===== config.mk =====
export PLATFORM = asap7
export DESIGN_NAME = gfx_cmd_dispatcher
export DESIGN_NICKNAME = d
export VERILOG_FILES = /design/src/rtl/gfx_cmd_pkg.sv /design/src/rtl/gfx_opcode_lut.sv /design/src/rtl/gfx_cmd_dispatcher.sv
export SDC_FILE = /design/constraint.sdc
export NUM_CORES = 1
export LEC_CHECK = 0
export BUFFER_PORTS_ARGS = -buffer_cell BUFx3_ASAP7_75t_R
export CORE_MARGIN = 0.75
export CORE_UTILIZATION = 58
export CORNER = TC
export CTS_CLUSTER_SIZE = 30
export DETAILED_ROUTE_END_ITERATION = 12
export HOLD_SLACK_MARGIN = 3.0
export PLACE_DENSITY = 0.9
export SLEW_MARGIN = 20
export SYNTH_ARGS = -nofsm -noshare
export SYNTH_HDL_FRONTEND = slang
export SYNTH_HIERARCHICAL = 1
export SYNTH_MINIMUM_KEEP_SIZE = 0
export SYNTH_SLANG_ARGS = --single-unit

===== constraint.sdc =====
# times in ps, capacitances in fF
create_clock -name clk -period 685 [get_ports clk]
set_clock_uncertainty 5 [all_clocks]
set_input_delay 34.25 -clock clk [delete_from_list [all_inputs] [get_ports clk]]
set_output_delay 34.25 -clock clk [all_outputs]
set_load 5 [all_outputs]

===== src/rtl/gfx_cmd_pkg.sv =====
// Shared opcode, payload-length, engine-index and dispatcher-state definitions
// for the graphics command front end and its decode engines.
package gfx_cmd_pkg;

  localparam logic [7:0] OP_FILL_RECT = 8'h01;
  localparam logic [7:0] OP_LINE      = 8'h02;
  localparam logic [7:0] OP_BLIT      = 8'h03;
  localparam logic [7:0] OP_CLEAR     = 8'h04;

  localparam logic [3:0] LEN_FILL_RECT = 4'd11;
  localparam logic [3:0] LEN_LINE      = 4'd11;
  localparam logic [3:0] LEN_BLIT      = 4'd12;
  localparam logic [3:0] LEN_CLEAR     = 4'd3;

  localparam logic [1:0] ENG_FILL_RECT = 2'd0;
  localparam logic [1:0] ENG_LINE      = 2'd1;
  localparam logic [1:0] ENG_BLIT      = 2'd2;
  localparam logic [1:0] ENG_CLEAR     = 2'd3;

  typedef enum logic [1:0] {
    DISP_FETCH   = 2'd0,
    DISP_HOLD    = 2'd1,
    DISP_PAYLOAD = 2'd2
  } disp_state_t;

  typedef struct packed {
    logic       legal;
    logic [1:0] eng_idx;
    logic [3:0] len;
  } op_info_t;

endpackage


===== src/rtl/gfx_opcode_lut.sv =====
// Combinational opcode decode: opcode byte -> {legal, target engine, payload length}.
module gfx_opcode_lut
  import gfx_cmd_pkg::*;
(
  input  logic [7:0] opcode,
  output op_info_t   info
);

  always_comb begin
    info = '0;
    case (opcode)
      OP_FILL_RECT: info = '{legal: 1'b1, eng_idx: ENG_FILL_RECT, len: LEN_FILL_RECT};
      OP_LINE:      info = '{legal: 1'b1, eng_idx: ENG_LINE,      len: LEN_LINE};
      OP_BLIT:      info = '{legal: 1'b1, eng_idx: ENG_BLIT,      len: LEN_BLIT};
      OP_CLEAR:     info = '{legal: 1'b1, eng_idx: ENG_CLEAR,     len: LEN_CLEAR};
      default:      info = '0;
    endcase
  end

endmodule


===== src/rtl/gfx_cmd_dispatcher.sv =====
// Command front end: fetches an opcode byte, optionally waits for the target engine(s)
// to go idle, then passes exactly the opcode's payload bytes through to that engine.
module gfx_cmd_dispatcher
  import gfx_cmd_pkg::*;
#(
  parameter int NUM_ENG   = 4,
  parameter bit SERIALIZE = 1'b0
) (
  input  logic               clk,
  input  logic               rst,
  input  logic               cmd_fifo_rts,
  input  logic [7:0]         cmd_fifo_data,
  output logic               cmd_fifo_rtr,
  output logic [NUM_ENG-1:0] eng_rts,
  output logic [7:0]         eng_data,
  input  logic [NUM_ENG-1:0] eng_rtr,
  input  logic [NUM_ENG-1:0] eng_busy,
  output logic               bad_opcode,
  output logic [15:0]        cmd_count,
  output logic [1:0]         disp_state
);

  // Handshake: a byte moves on either side only in a cycle where rts and rtr are both 1;
  // rts never depends on rtr, and data is held stable while rts=1 and rtr=0.

  disp_state_t state;
  logic [1:0]  tgt;
  logic [3:0]  remaining;
  op_info_t    info;
  logic        fifo_xfer;
  logic        wait_new;
  logic        wait_cur;

  gfx_opcode_lut u_lut (
    .opcode (cmd_fifo_data),
    .info   (info)
  );

  assign fifo_xfer  = cmd_fifo_rts & cmd_fifo_rtr;
  assign wait_new   = SERIALIZE ? (|eng_busy) : eng_busy[info.eng_idx];
  assign wait_cur   = SERIALIZE ? (|eng_busy) : eng_busy[tgt];
  assign disp_state = state;

  always_ff @(posedge clk) begin
    if (rst) begin
      state      <= DISP_FETCH;
      tgt        <= '0;
      remaining  <= '0;
      cmd_count  <= '0;
      bad_opcode <= 1'b0;
    end else begin
      bad_opcode <= 1'b0;
      case (state)
        DISP_HOLD: begin
          if (!wait_cur) state <= DISP_PAYLOAD;
        end
        DISP_PAYLOAD: begin
          if (fifo_xfer) begin
            remaining <= remaining - 4'd1;
            if (remaining == 4'd1) begin
              state     <= DISP_FETCH;
              cmd_count <= cmd_count + 16'd1;
            end
          end
        end
        // Unused encoding 3 behaves as FETCH.
        default: begin
          if (fifo_xfer) begin
            if (info.legal) begin
              tgt       <= info.eng_idx;
              remaining <= info.len;
              state     <= wait_new ? DISP_HOLD : DISP_PAYLOAD;
            end else begin
              bad_opcode <= 1'b1;
            end
          end
        end
      endcase
    end
  end

  // Payload path is a zero-latency pass-through from the FIFO to the selected engine.
  always_comb begin
    cmd_fifo_rtr = 1'b0;
    eng_rts      = '0;
    eng_data     = cmd_fifo_data;
    if (!rst) begin
      case (state)
        DISP_HOLD: cmd_fifo_rtr = 1'b0;
        DISP_PAYLOAD: begin
          eng_rts[tgt] = cmd_fifo_rts;
          cmd_fifo_rtr = eng_rtr[tgt];
        end
        default: cmd_fifo_rtr = 1'b1;
      endcase
    end
  end

endmodule


# [Yosys cells after proc, flatten, opt, wreduce, memory -nomap -nowiden]
# Cells that the tools add are included.
[classes] addsub=2 magnitude_cmp=3 n_eq_ne=10 n_mux=25 bitwise=5 n_reduce_logical=10
[op_table] operator="one-hot mux 7 bit (4 select lines)" n=1
[op_table] operator="2-to-1 mux 4 bit" n=5
[op_table] operator="adder 16 x 1 -> 16 bit, second input constant" n=1
[op_table] operator="== test 8 x 2 -> 1 bit, second input constant" n=2
[op_table] operator="2-to-1 mux 2 bit" n=6
[op_table] operator="AND reduction 3 bit" n=3
[op_table] operator="== test 8 x 1 -> 1 bit, second input constant" n=1
[op_table] operator="== test 8 x 3 -> 1 bit, second input constant" n=1
[op_table] operator="one-hot mux 4 bit (2 select lines)" n=1
[op_table] operator="binary-select mux 1 bit (select 2 bit)" n=3
[op_table] operator="< comparator 2 x 3 -> 1 bit, second input constant" n=2
[op_table] operator="2-to-1 mux 1 bit" n=6
[op_table] operator="!= test 2 bit, second input constant" n=3
[op_table] operator="AND reduction 5 bit" n=1
[op_table] operator="AND 4 bit" n=1
[op_table] operator="== test 4 x 1 -> 1 bit, second input constant" n=1
[op_table] operator="one-hot mux 2 bit (2 select lines)" n=1
[op_table] operator="nonzero test 2 bit" n=2
[op_table] operator="OR reduction 4 bit" n=1
[op_table] operator="subtractor 4 x 1 -> 4 bit, second input constant" n=1
[op_table] operator="NOT 1 bit" n=3
[op_table] operator="nonzero test 3 bit" n=1
[op_table] operator="demux 1 bit (select 2 bit)" n=1
[op_table] operator="== test 2 x 1 -> 1 bit, second input constant" n=1
[op_table] operator="6 further kinds" n=6
[word_totals] regBits=25 inputBits=19 out_inout_bits=32 wordCells=60

# [Depth between registers and ports, before layout]
# Gate-level depths: netlist (run 1).
[logic_depth] depth_word=8 ltp_mapped=8 mapped_depth_nobuf=8

# [Hierarchy]
# The synthesis (run 1) kept the hierarchy.
[by_module_without_submodules] module="gfx_cmd_dispatcher" instances=1 cells_per_inst=201 area_each_um2=24.509 seq_area_each_um2=7.290
[by_module_without_submodules] module="gfx_opcode_lut" instances=1 cells_per_inst=18 area_each_um2=1.750 seq_area_each_um2=0.000

# [Least setup slack after synthesis (run 1)]
# Ideal clock, no wire load.
[synth_timing] path_type="flip-flop to flip-flop" from="reg state[1], in the netlist disp_state[1]" to="reg cmd_count[7]" setup_time_ps=15.1 arrival_time_ps=275.6 required_time_ps=664.9 setup_slack_ps=389.3 path_stages_with_launch=9 n_path_buf=2 period_less_slack_ps=295.7 cell_sequence="DFFHQNx1 -> BUFx12f -> INVx11 -> OA211x2 -> AOI211x1 -> BUFx6f -> AND4x2 -> XNOR2x1 -> AND2x4"
[synth_via] elab_chain_len=5 word_cells_on_any_way=6 classes_between="eq/ne (2); mux (2); bitwise (1); reduce/logical (1)"
[synth_rtl] item="from (decl)" line="gfx_cmd_dispatcher.sv:26" rtl="disp_state_t state;"
[synth_rtl] item="from (signal assigned)" line="gfx_cmd_dispatcher.sv:72" rtl="state <= wait_new ? DISP_HOLD : DISP_PAYLOAD;"
[synth_rtl] item="== test 2 bit or == test 2 x 1 -> 1 bit (tied branches)" line="gfx_cmd_dispatcher.sv:53, gfx_cmd_dispatcher.sv:88"
[synth_rtl] item="one-hot mux 1 bit (2 select lines)" line="gfx_cmd_dispatcher.sv:88" rtl="case (state)"
[synth_rtl] item="2-to-1 mux 1 bit" line="gfx_cmd_dispatcher.sv:87" rtl="if (!rst) begin"
[synth_rtl] item="AND 1 bit" line="gfx_cmd_dispatcher.sv:39" rtl="assign fifo_xfer = cmd_fifo_rts & cmd_fifo_rtr;"
[synth_rtl] item="AND reduction 3 bit (no source line) *"
[synth_rtl] item="to (signal assigned)" line="gfx_cmd_dispatcher.sv:62" rtl="cmd_count <= cmd_count + 16'd1;"
[synth_rtl] item="to (decl)" line="gfx_cmd_dispatcher.sv:19" rtl="output logic [15:0] cmd_count,"
# Mark *: on every way between the ends. The rest lies on a longest branch, timed or not.
# A chain may end at the register's enable or synchronous reset.

# [Worst setup path in the final report (run 1)]
[layout_timing] from="reg state[1], in the netlist disp_state[1]" to="reg cmd_count[15]"
# Same word-level chain as after synthesis.

==> qor.yml, run 1 <==
outcome: "finished, final reports clean"
synth_largest_area_cell: "DFFHQNx1"
crit_type: "flop to flop"
fmax_mhz: 2680
power_density_nw_per_um2: 3270
period_share_pct: 54.5
dieHeight_um: 8.23
grt_max_degree: 25
netlist.area_leader.share_pct: 27.8
cts_tree: "built"
n_antenna_cell: 0
async_flop_share_pct: 0
ant_nets: 0
endpoint_kind: "flop"
rr_startpoint: "disp_state[1]"
switching_share_pct: 35.1
ir_drop_mv: 1.07
drtIter0Drc: 24
startpoint: "disp_state[1]"
cts.sinks: 25
grt.total_usage_pct: 8.16
grt_pass1_wl_um: 726
ios: 51
reg2reg_slack_ps: 311
syn_area_per_cell_um2: 0.120
slew-limit-headroom_pct: 47.9
cp.required_ps: 722
gp_congestion: 0.523
hold_violations: 0
busiest_layer: "M2"
dp.cells: 300
cts_root_buffer: "BUFx2"
synth_fp_nets: 238
clkPwrFrac_pct: 20.2
portBuffers: 50
vias_per_cell: 6.21
die_area_um2: 67.7
finalSetupTns_ps: 0
grt_pass1_vias: 1735
drv_cap: 0
worst_r2r_endpoint: "cmd_count[15]"
wl_per_cell_um: 1.40
p_switching_uw: 35.3
drv_slew: 0
layoutNonFillerInstCount: 306
finalSetupViolCount: 0
netlist_top_cells_area: "DFFHQNx1, AND3x1, INVx1, AND2x2, NAND2x1"
ys_seq_area_share_pct: 27.8
wl_um: 429
fin_util_pct: 70.9
cp_data_arrival_time_ps: 410
min_period_ps: 374
num-nets-final: 278
cts_buffers: 3
clock_latency_ps: 53
holdPathStages: 4
netlist_instances: 219
use_m4_pct: 1.85
hold_slack_ps: 18.7
rows: 24
synth.cell_area_um2: 26.3
drc: 0
p_int_uw: 65.2
cp_max_fo: 14
dp_hpwl_um: 351
grt_overflow_total: 0
drive_gt1_share_pct: 45.0
seqPwrFrac_pct: 47.7
final_common_cell: "BUFx3"
die_x_um: 8.23
syn2layout_area_growth_pct: 17.2
p_leak_uw: 0.0327
htreeDepth: 1
most-common-layout-cells: "BUFx3, INVx1, DFFHQNx1"
start_kind: "flop"
worst_pin_slew_ps: 167
initial_core_util_pct: 60.5
crit_path_end: "cmd_count[15]"
path_clk_slew_ps: 46
rsz0062_at_grt: "no"
comb_power_share_pct: 32.1
hold_path.class: "input pin to flop"
ys_types: 35
m3_usage_pct: 15.2
num_vias: 1901
yosys_register_bits: 25
coreArea_um2: 43.4
ys_warn_count: 33
clock_tree.buffer_depth: 2
gr-usage-m2_pct: 19.7
synth_ff_type: "DFFHQNx1"
ff2ff_path_depth: 6
dr.pass1.iters: 2
## what timing repair did
item | CTS | global route
endpoints found under the hold margin | 3 | 0
setup buffers | 0 | 0
hold buffers | 2 | 0
gates resized for setup | 0 | 0
## critical path: stages, from the launching register on
cell and delay, ps:
DFFHQNx1 105, INVx11 17, OA211x2 48, AOI211x1 67, AND4x2 69, AND3x1 29
OA21x2 21
## layout make-up
class	instances	area, µm²
well taps	48	1.40
clock buffers	3	0.219
repair buffers	52	4.52
flip-flops and latches	25	7.29
clock inverters	1	0.117
fillers	222	12.6
inverters	35	1.69
multi-input cells	142	15.5
## synth_stat cells, drive strengths merged, types with 2 or more instances
cell and number:
XOR2 2, AOI21 8, AND2 20, AND3 21, DFFHQN 25, NAND2 14
BUF 17, OA211 10, AO21 11, AND4 8, XNOR2 13, NOR2 8
INV 35, OR3 3, OR4 4, AOI211 2, AND5 3, OAI21 2
OA21 8
## power groups by stage
stage,registers (µW),clock network [µW],logic [µW]
after detailed placement,50.0,0,32.2
final,48.0,20.3,32.3
after global placement,50.0,0,32.1
after global routing,48.1,21.8,33.9
after CTS,48.0,20.7,32.4
after floorplan,47.6,0,30.6
## logic make-up after synthesis
group / after synthesis / synth area share [%]
AND/OR/NAND/NOR: 83 / 30.8
buffers and inverters: 52 / 13.0
AO/OA/AOI/OAI: 44 / 18.9
flip-flops: 25 / 27.8
XOR/XNOR: 15 / 9.49
## per-stage QoR
stage / setup slack [ps] / total power [µW] / cell area [µm²]
6_report: 311 / 101 / 30.8
2_1_floorplan: 389 / 78.2 / 26.3
3_3_place_gp: 322 / 82.1 / 30.3
5_1_grt: 299 / 104 / 30.8
3_5_place_dp: 318 / 82.2 / 30.3
4_1_cts: 315 / 101 / 30.8
## layer usage
layer	up-vias	wire length (µm)	part of all wire (%)
M2	953	176	41
M4	27	38	8.9
M5	0	21	4.9
M1	792	-	-
M3	129	192	45
M7	-	0	0
M6	0	0	0
## worst min-delay path by stage
stage | startpoint | to
CTS | rst | remaining[3]
finish | rst | remaining[3]
floorplan | rst | remaining[1]
global route | rst | remaining[2]
global placement | rst | remaining[1]
detailed placement | rst | remaining[3]
## sequential cells by signal, summed over array words and instances (netlist names)
signal / flops
cmd_count: 16
remaining: 4
tgt: 2
bad_opcode: 1
disp_state: 2
Note: power is estimated with default switching activity, not from simulation.
==> run 2: changes to the inputs <==
--- a/config.mk
+++ b/config.mk
@@ -7,12 +7,12 @@
 export LEC_CHECK = 0
 export BUFFER_PORTS_ARGS = -buffer_cell BUFx3_ASAP7_75t_R
 export CORE_MARGIN = 0.75
-export CORE_UTILIZATION = 58
+export CORE_UTILIZATION = 54
 export CORNER = TC
 export CTS_CLUSTER_SIZE = 30
 export DETAILED_ROUTE_END_ITERATION = 12
 export HOLD_SLACK_MARGIN = 3.0
-export PLACE_DENSITY = 0.9
+export PLACE_DENSITY = 0.85
 export SLEW_MARGIN = 20
 export SYNTH_ARGS = -nofsm -noshare
 export SYNTH_HDL_FRONTEND = slang
==> constraint.sdc (replaced) <==
# times in ps, capacitances in fF
create_clock -name clk -period 370 [get_ports clk]
set_clock_uncertainty 5 [all_clocks]
set_input_delay 18.5 -clock clk [delete_from_list [all_inputs] [get_ports clk]]
set_output_delay 18.5 -clock clk [all_outputs]
set_load 5 [all_outputs]
==> run 2 against run 1 <==
  * Sequential share of layout area down 0.55 points
  * Critical path depth increased by 1
  * Final cell count rose by 3.3%
  * Hold slack got worse by 3.9 ps
  * Global-route usage rose by 0.19 points
  * Critical path type unchanged
  * Highest routed layer unchanged
==> qor.yml, run 2 (synthesized netlist as in run 1, its figures left out) <==
path_buf_inv: 2  # +1
clock_latency_ps: 54  # about the same
reg_top3: "cmd_count: 16 flops, remaining: 4 flops"
setup_ws_ps: 27.2  # -284 ps
syn2layout_area_growth_pct: 20.0
critical_path.top_delay_family: "flip-flops"
crit_type: "flop to flop"
wl_um: 454  # +5.8%
crit_cells: 7  # +1
rr_startpoint: "disp_state[1]"
grt_overflow_total: 0  # unchanged
outcome: "finished, final reports clean"
dr_wl_m3_um: 217  # +13%
drv_cap: 0  # unchanged
cp_max_fo: 9  # -5
portBuffers: 50  # unchanged
min_period_ps: 343  # -30.9 ps
grt_max_degree: 24  # -4.0%
drv_slew: 0  # unchanged
crit_chain: "BUFx3, AO211x2, AOI211x1, BUFx3, AND5x1, XNOR2x2, AND2x2"
cp_slowest_cell: "DFFHQNx1"
wl_m4_um: 38  # unchanged
max_stage_delay_ps: 89  # -17 ps
hold_violations: 0  # unchanged
worst_r2r_endpoint: "cmd_count[9]"
endpoint_kind: "flop"
ant_nets: 0  # unchanged
startpoint: "disp_state[1]"
fill_cells: 270  # +22%
crit_path_end: "cmd_count[9]"
cts_tree: "built"
cpMostUsedCell: "BUFx3"
top_register: "cmd_count"
start_kind: "flop"
fin_util_pct: 67.0  # -3.9 points
cp.required_ps: 407  # -314 ps
layoutNonFillerInstCount: 316  # +3.3%
hold_path.class: "input pin to flop"
dieHeight_um: 8.47  # +3.0%
hp-start: "cmd_fifo_rts"
dp.cells: 308  # +2.7%
worst_pin_slew_ps: 87.0  # -79.7 ps
drtIter0Drc: 48  # +100%
wl_per_cell_um: 1.44  # +2.5%
num-nets-final: 286  # +2.9%
finalSetupViolCount: 0  # unchanged
most-common-layout-cells: "BUFx3, INVx1, DFFHQNx1"
power_density_nw_per_um2: 6070  # +86%
rsz0062_at_grt: "no"
grt_pass1_vias: 1873  # +8.0%
rows: 25  # +4.2%
ios: 51  # unchanged
slew-limit-headroom_pct: 72.8  # +25 points
period_share_pct: 92.6  # +38 points
pre_cts_slack_ps: 34.5  # -283 ps
num_vias: 1946  # +2.4%
drc: 0  # unchanged
cp_data_arrival_time_ps: 380  # -30 ps
clock_tree.buffer_depth: 2  # unchanged
cts.sinks: 25  # unchanged
dr.pass1.iters: 3  # +1
path_clk_slew_ps: 51  # +5 ps
vias_per_cell: 6.16  # -0.87%
coreArea_um2: 47.0  # +8.4%
final_common_cell: "BUFx3"
ir_drop_mv: 1.90  # +77%
ff2ff_path_depth: 7  # +1
initial_core_util_pct: 55.8  # -4.7 points
htreeDepth: 1  # unchanged
reg2reg_slack_ps: 27  # -284 ps
largest_reg_flops: 16  # unchanged
grt_pass1_wl_um: 762  # +5.0%
grt.total_usage_pct: 8.34  # +0.19 points
dp_hpwl_um: 366  # +4.2%
die_x_um: 8.47  # +3.0%
p_leak_uw: 0.0339  # +3.9%
gp_congestion: 0.518  # -0.88%
fmax_mhz: 2920  # +9.0%
cts_buffers: 3  # unchanged
drive_gt1_share_pct: 46.6  # +1.7 points
die_area_um2: 71.8  # +6.0%
cts_root_buffer: "BUFx2"
finalSetupTns_ps: 0  # unchanged
post_cts_resized: 0  # unchanged
wl_m2_um: 171  # -2.8%
n_antenna_cell: 0  # unchanged
[run 2: cell count changes in the layout (fill, tap and decap cells not counted), sizes merged]
cell  change
BUF       +8
[run 2: metal layers]
layer | GRT usage (%) | up-vias | share of wire (%)
M1 | - | 806 | -
M2 | 18.6 | 998 | 38
M3 | 16.2 | 110 | 48
M4 | 2.39 | 32 | 8.4
M5 | 3.45 | 0 | 5.9
M6 | 0 | 0 | 0
M7 | 0 | - | 0
[run 2: how the worst min path moves through the flow]
stage | to | slack [ps] | cells past startpoint
floorplan | remaining[1] | 30 | 2
global placement | remaining[2] | 33 | 2
detailed placement | remaining[2] | 33 | 2
CTS | bad_opcode | 15 | 5
global route | tgt[0] | 14 | 4
finish | bad_opcode | 15 | 5
[run 2: power by group]
part           switching [µW]  internal (µW)  leakage, µW
Combinational            35.5           30.1       0.0281
Clock                    28.1           10.5     0.000358
Sequential               4.22           82.9      0.00548
Total                    67.8            123       0.0339
[run 2: layout make-up]
cell class	count	area, µm²	share of cell area [%]
Tap cell	50	1.46	4.63
Clock inverter	1	0.117	0.370
Sequential cell	25	7.29	23.1
Clock buffer	3	0.219	0.694
Timing Repair Buffer	60	5.19	16.5
Inverter	35	1.69	5.37
Multi-Input combinational cell	142	15.5	49.3
[run 2: tightest hold or removal path, cell delays in order]
cell	delay (ps)
BUFx3	15
INVx1	10
AO211x2	26
OR4x1	18
INVx1	8
[run 2: metrics by stage]
step / total power [µW] / hold slack (ps) / instance area (µm²)
4_1_cts: 192 / 14.8 / 31.5
3_3_place_gp: 155 / 32.7 / 30.9
2_1_floorplan: 145 / 29.5 / 26.3
6_report: 191 / 14.8 / 31.5
5_1_grt: 196 / 14.0 / 31.5
3_5_place_dp: 156 / 33.2 / 30.9
[run 2: repair_timing]
item,4_1_cts,5_1_grt
endpoints found under the hold margin,3,0
setup buffers,0,0
hold buffers,4,0
==> run 3: changes to the inputs <==
--- a/config.mk
+++ b/config.mk
@@ -6,6 +6,7 @@
 export NUM_CORES = 1
 export LEC_CHECK = 0
 export BUFFER_PORTS_ARGS = -buffer_cell BUFx3_ASAP7_75t_R
+export CORE_ASPECT_RATIO = 1.5
 export CORE_MARGIN = 0.75
 export CORE_UTILIZATION = 54
 export CORNER = TC
@@ -13,6 +14,7 @@
 export DETAILED_ROUTE_END_ITERATION = 12
 export HOLD_SLACK_MARGIN = 3.0
 export PLACE_DENSITY = 0.85
+export SKIP_LAST_GASP = 1
 export SLEW_MARGIN = 20
 export SYNTH_ARGS = -nofsm -noshare
 export SYNTH_HDL_FRONTEND = slang
==> run 3 against run 2 <==
  * Sequential share of layout area is 0.25 points lower
  * Setup slack improved by 16 ps
  * Final area up 1.1%
  * Die area up 0.59%
  * Routed wire length grew 1.3%
  * First-iteration DRC count decreased by 40%
  * Via count fell by 2.4%
  * Sequential power about the same
==> qor.yml, run 3 (synthesized netlist as in run 1, its figures left out) <==
cts.sinks: 25  # unchanged
p_switching_uw: 64.3  # -5.1%
top_register: "cmd_count"
largest_reg_flops: 16  # unchanged
finalSetupTns_ps: 0  # unchanged
layoutNonFillerInstCount: 326  # +3.2%
dieHeight_um: 10.0  # +18%
rr_startpoint: "disp_state[1]"
slew-limit-headroom_pct: 76.4  # +3.6 points
rows: 31  # +24%
cp_slowest_cell: "DFFHQNx1"
rsz0062_at_grt: "no"
dp_hpwl_um: 379  # +3.5%
most-common-layout-cells: "BUFx3, INVx1, DFFHQNx1"
hold_path.class: "input pin to flop"
initial_core_util_pct: 55.3  # -0.52 points
clkPwrFrac_pct: 22.7  # +2.5 points
ff2ff_path_depth: 7  # unchanged
post_cts_resized: 0  # unchanged
finalSetupViolCount: 0  # unchanged
hold_violations: 0  # unchanged
outcome: "finished, final reports clean"
startpoint: "disp_state[1]"
grt_pass1_wl_um: 800  # +5.0%
critical_path.top_delay_family: "flip-flops"
portBuffers: 50  # unchanged
wl_m2_um: 149  # -13%
cts_root_buffer: "BUFx2"
dr_wl_m3_um: 253  # +17%
syn2layout_area_growth_pct: 21.3
postCtsSetupBuffers: 0  # unchanged
gp_congestion: 0.530  # +2.3%
vias_per_cell: 5.83  # -5.4%
clock_tree.buffer_depth: 2  # unchanged
p_leak_uw: 0.0341  # +0.55%
cts_buffers: 3  # unchanged
grt_overflow_total: 0  # unchanged
p_int_uw: 131  # +6.4%
path_buf_inv: 2  # unchanged
wl_m4_um: 34  # -11%
drv_slew: 0  # unchanged
worst_r2r_endpoint: "cmd_count[5]"
endpoint_kind: "flop"
ant_nets: 0  # unchanged
cts_tree: "built"
power_uw: 196  # +2.3%
clock_latency_ps: 51  # -3 ps
cp_max_fo: 8  # -1
grt.total_usage_pct: 8.44  # +0.092 points
max_stage_delay_ps: 88  # about the same
fmax_mhz: 3060  # +4.9%
holdPathStages: 4  # -1
final_common_cell: "BUFx3"
comb_power_share_pct: 32.7  # -1.6 points
reg_top3: "cmd_count: 16 flops, remaining: 4 flops"
crit_cells: 7  # unchanged
seqPwrFrac_pct: 44.5  # -1.1 points
n_antenna_cell: 0  # unchanged
cp_data_arrival_time_ps: 367  # -13 ps
drive_gt1_share_pct: 46.2  # -0.40 points
fin_util_pct: 67.1  # +0.12 points
grt_max_degree: 24  # unchanged
drc: 0  # unchanged
htreeDepth: 1  # unchanged
num-nets-final: 284  # -0.70%
dr.pass1.iters: 3  # unchanged
crit_type: "flop to flop"
drv_cap: 0  # unchanged
power_density_nw_per_um2: 6140  # +1.2%
die_x_um: 7.19  # -15%
min_period_ps: 327  # -15.9 ps
start_kind: "flop"
cp.required_ps: 410  # +3 ps
wl_per_cell_um: 1.41  # -1.8%
ctsHoldBuffers: 2  # -2
path_clk_slew_ps: 45  # -5 ps
grt_pass1_vias: 1914  # +2.2%
ir_drop_mv: 3.04  # +60%
drtIter0Drc: 29  # -40%
coreArea_um2: 47.5  # +0.93%
reg2reg_slack_ps: 43  # +16 ps
wl_um: 460  # +1.3%
ios: 51  # unchanged
num_vias: 1900  # -2.4%
crit_path_end: "cmd_count[5]"
period_share_pct: 88.3  # -4.3 points
die_area_um2: 72.2  # +0.59%
dp.cells: 320  # +3.9%
hold_slack_ps: 6.09  # -8.74 ps
crit_chain: "BUFx3, AO211x2, AOI211x1, BUFx6f, AND5x1, XNOR2x2, AND2x2"
switching_share_pct: 32.9  # -2.6 points
worst_pin_slew_ps: 75.6  # -11.4 ps
-- run 3: layout make-up --
class                   instances  area, µm²
flip-flops and latches         25       7.29
fillers                       262       15.6
clock buffers                   4      0.423
well taps                      62       1.81
inverters                      35       1.69
multi-input cells             142       15.5
repair buffers                 58       5.10
-- run 3: per-layer routing --
metal / vias to the layer above / global-route usage [%] / part of all wire (%)
M6: 0 / 0 / 0
M4: 28 / 2.31 / 7.4
M5: 0 / 3.29 / 5.0
M2: 975 / 15.9 / 32
M3: 96 / 19.0 / 55
M7: - / 0 / 0
M1: 801 / - / -
-- run 3: how the worst min path moves through the flow --
stage                     start            to  slack (ps)
final                       rst  remaining[1]           6
after global routing        rst  remaining[1]           3
after CTS                   rst  remaining[1]           4
after detailed placement    rst  remaining[3]          34
after global placement      rst  remaining[1]          33
after floorplan             rst  remaining[1]          30
-- run 3: power by group through the flow --
stage	sequential (µW)	combinational [µW]	clock, µW
finish	87.1	64.0	44.5
global route	87.3	66.8	48.0
CTS	87.1	64.0	45.8
detailed placement	90.9	63.3	0
global placement	90.8	63.0	0
floorplan	88.1	56.6	0
-- run 3: worst register-to-register path: cells and delay by family, from the launching register on --
family	cells	stage delay, ps
xor+xnor	1	25
buf+inv	2	72
flops	1	88
compound gates	2	69
simple gates	2	63
-- run 3: per-stage QoR --
step | setup slack [ps] | cell area [µm²]
after floorplan | 74.3 | 26.3
after global placement | 47.5 | 31.3
after detailed placement | 42.8 | 31.3
after CTS | 42.8 | 31.9
after global routing | 31.5 | 31.9
final | 43.2 | 31.9
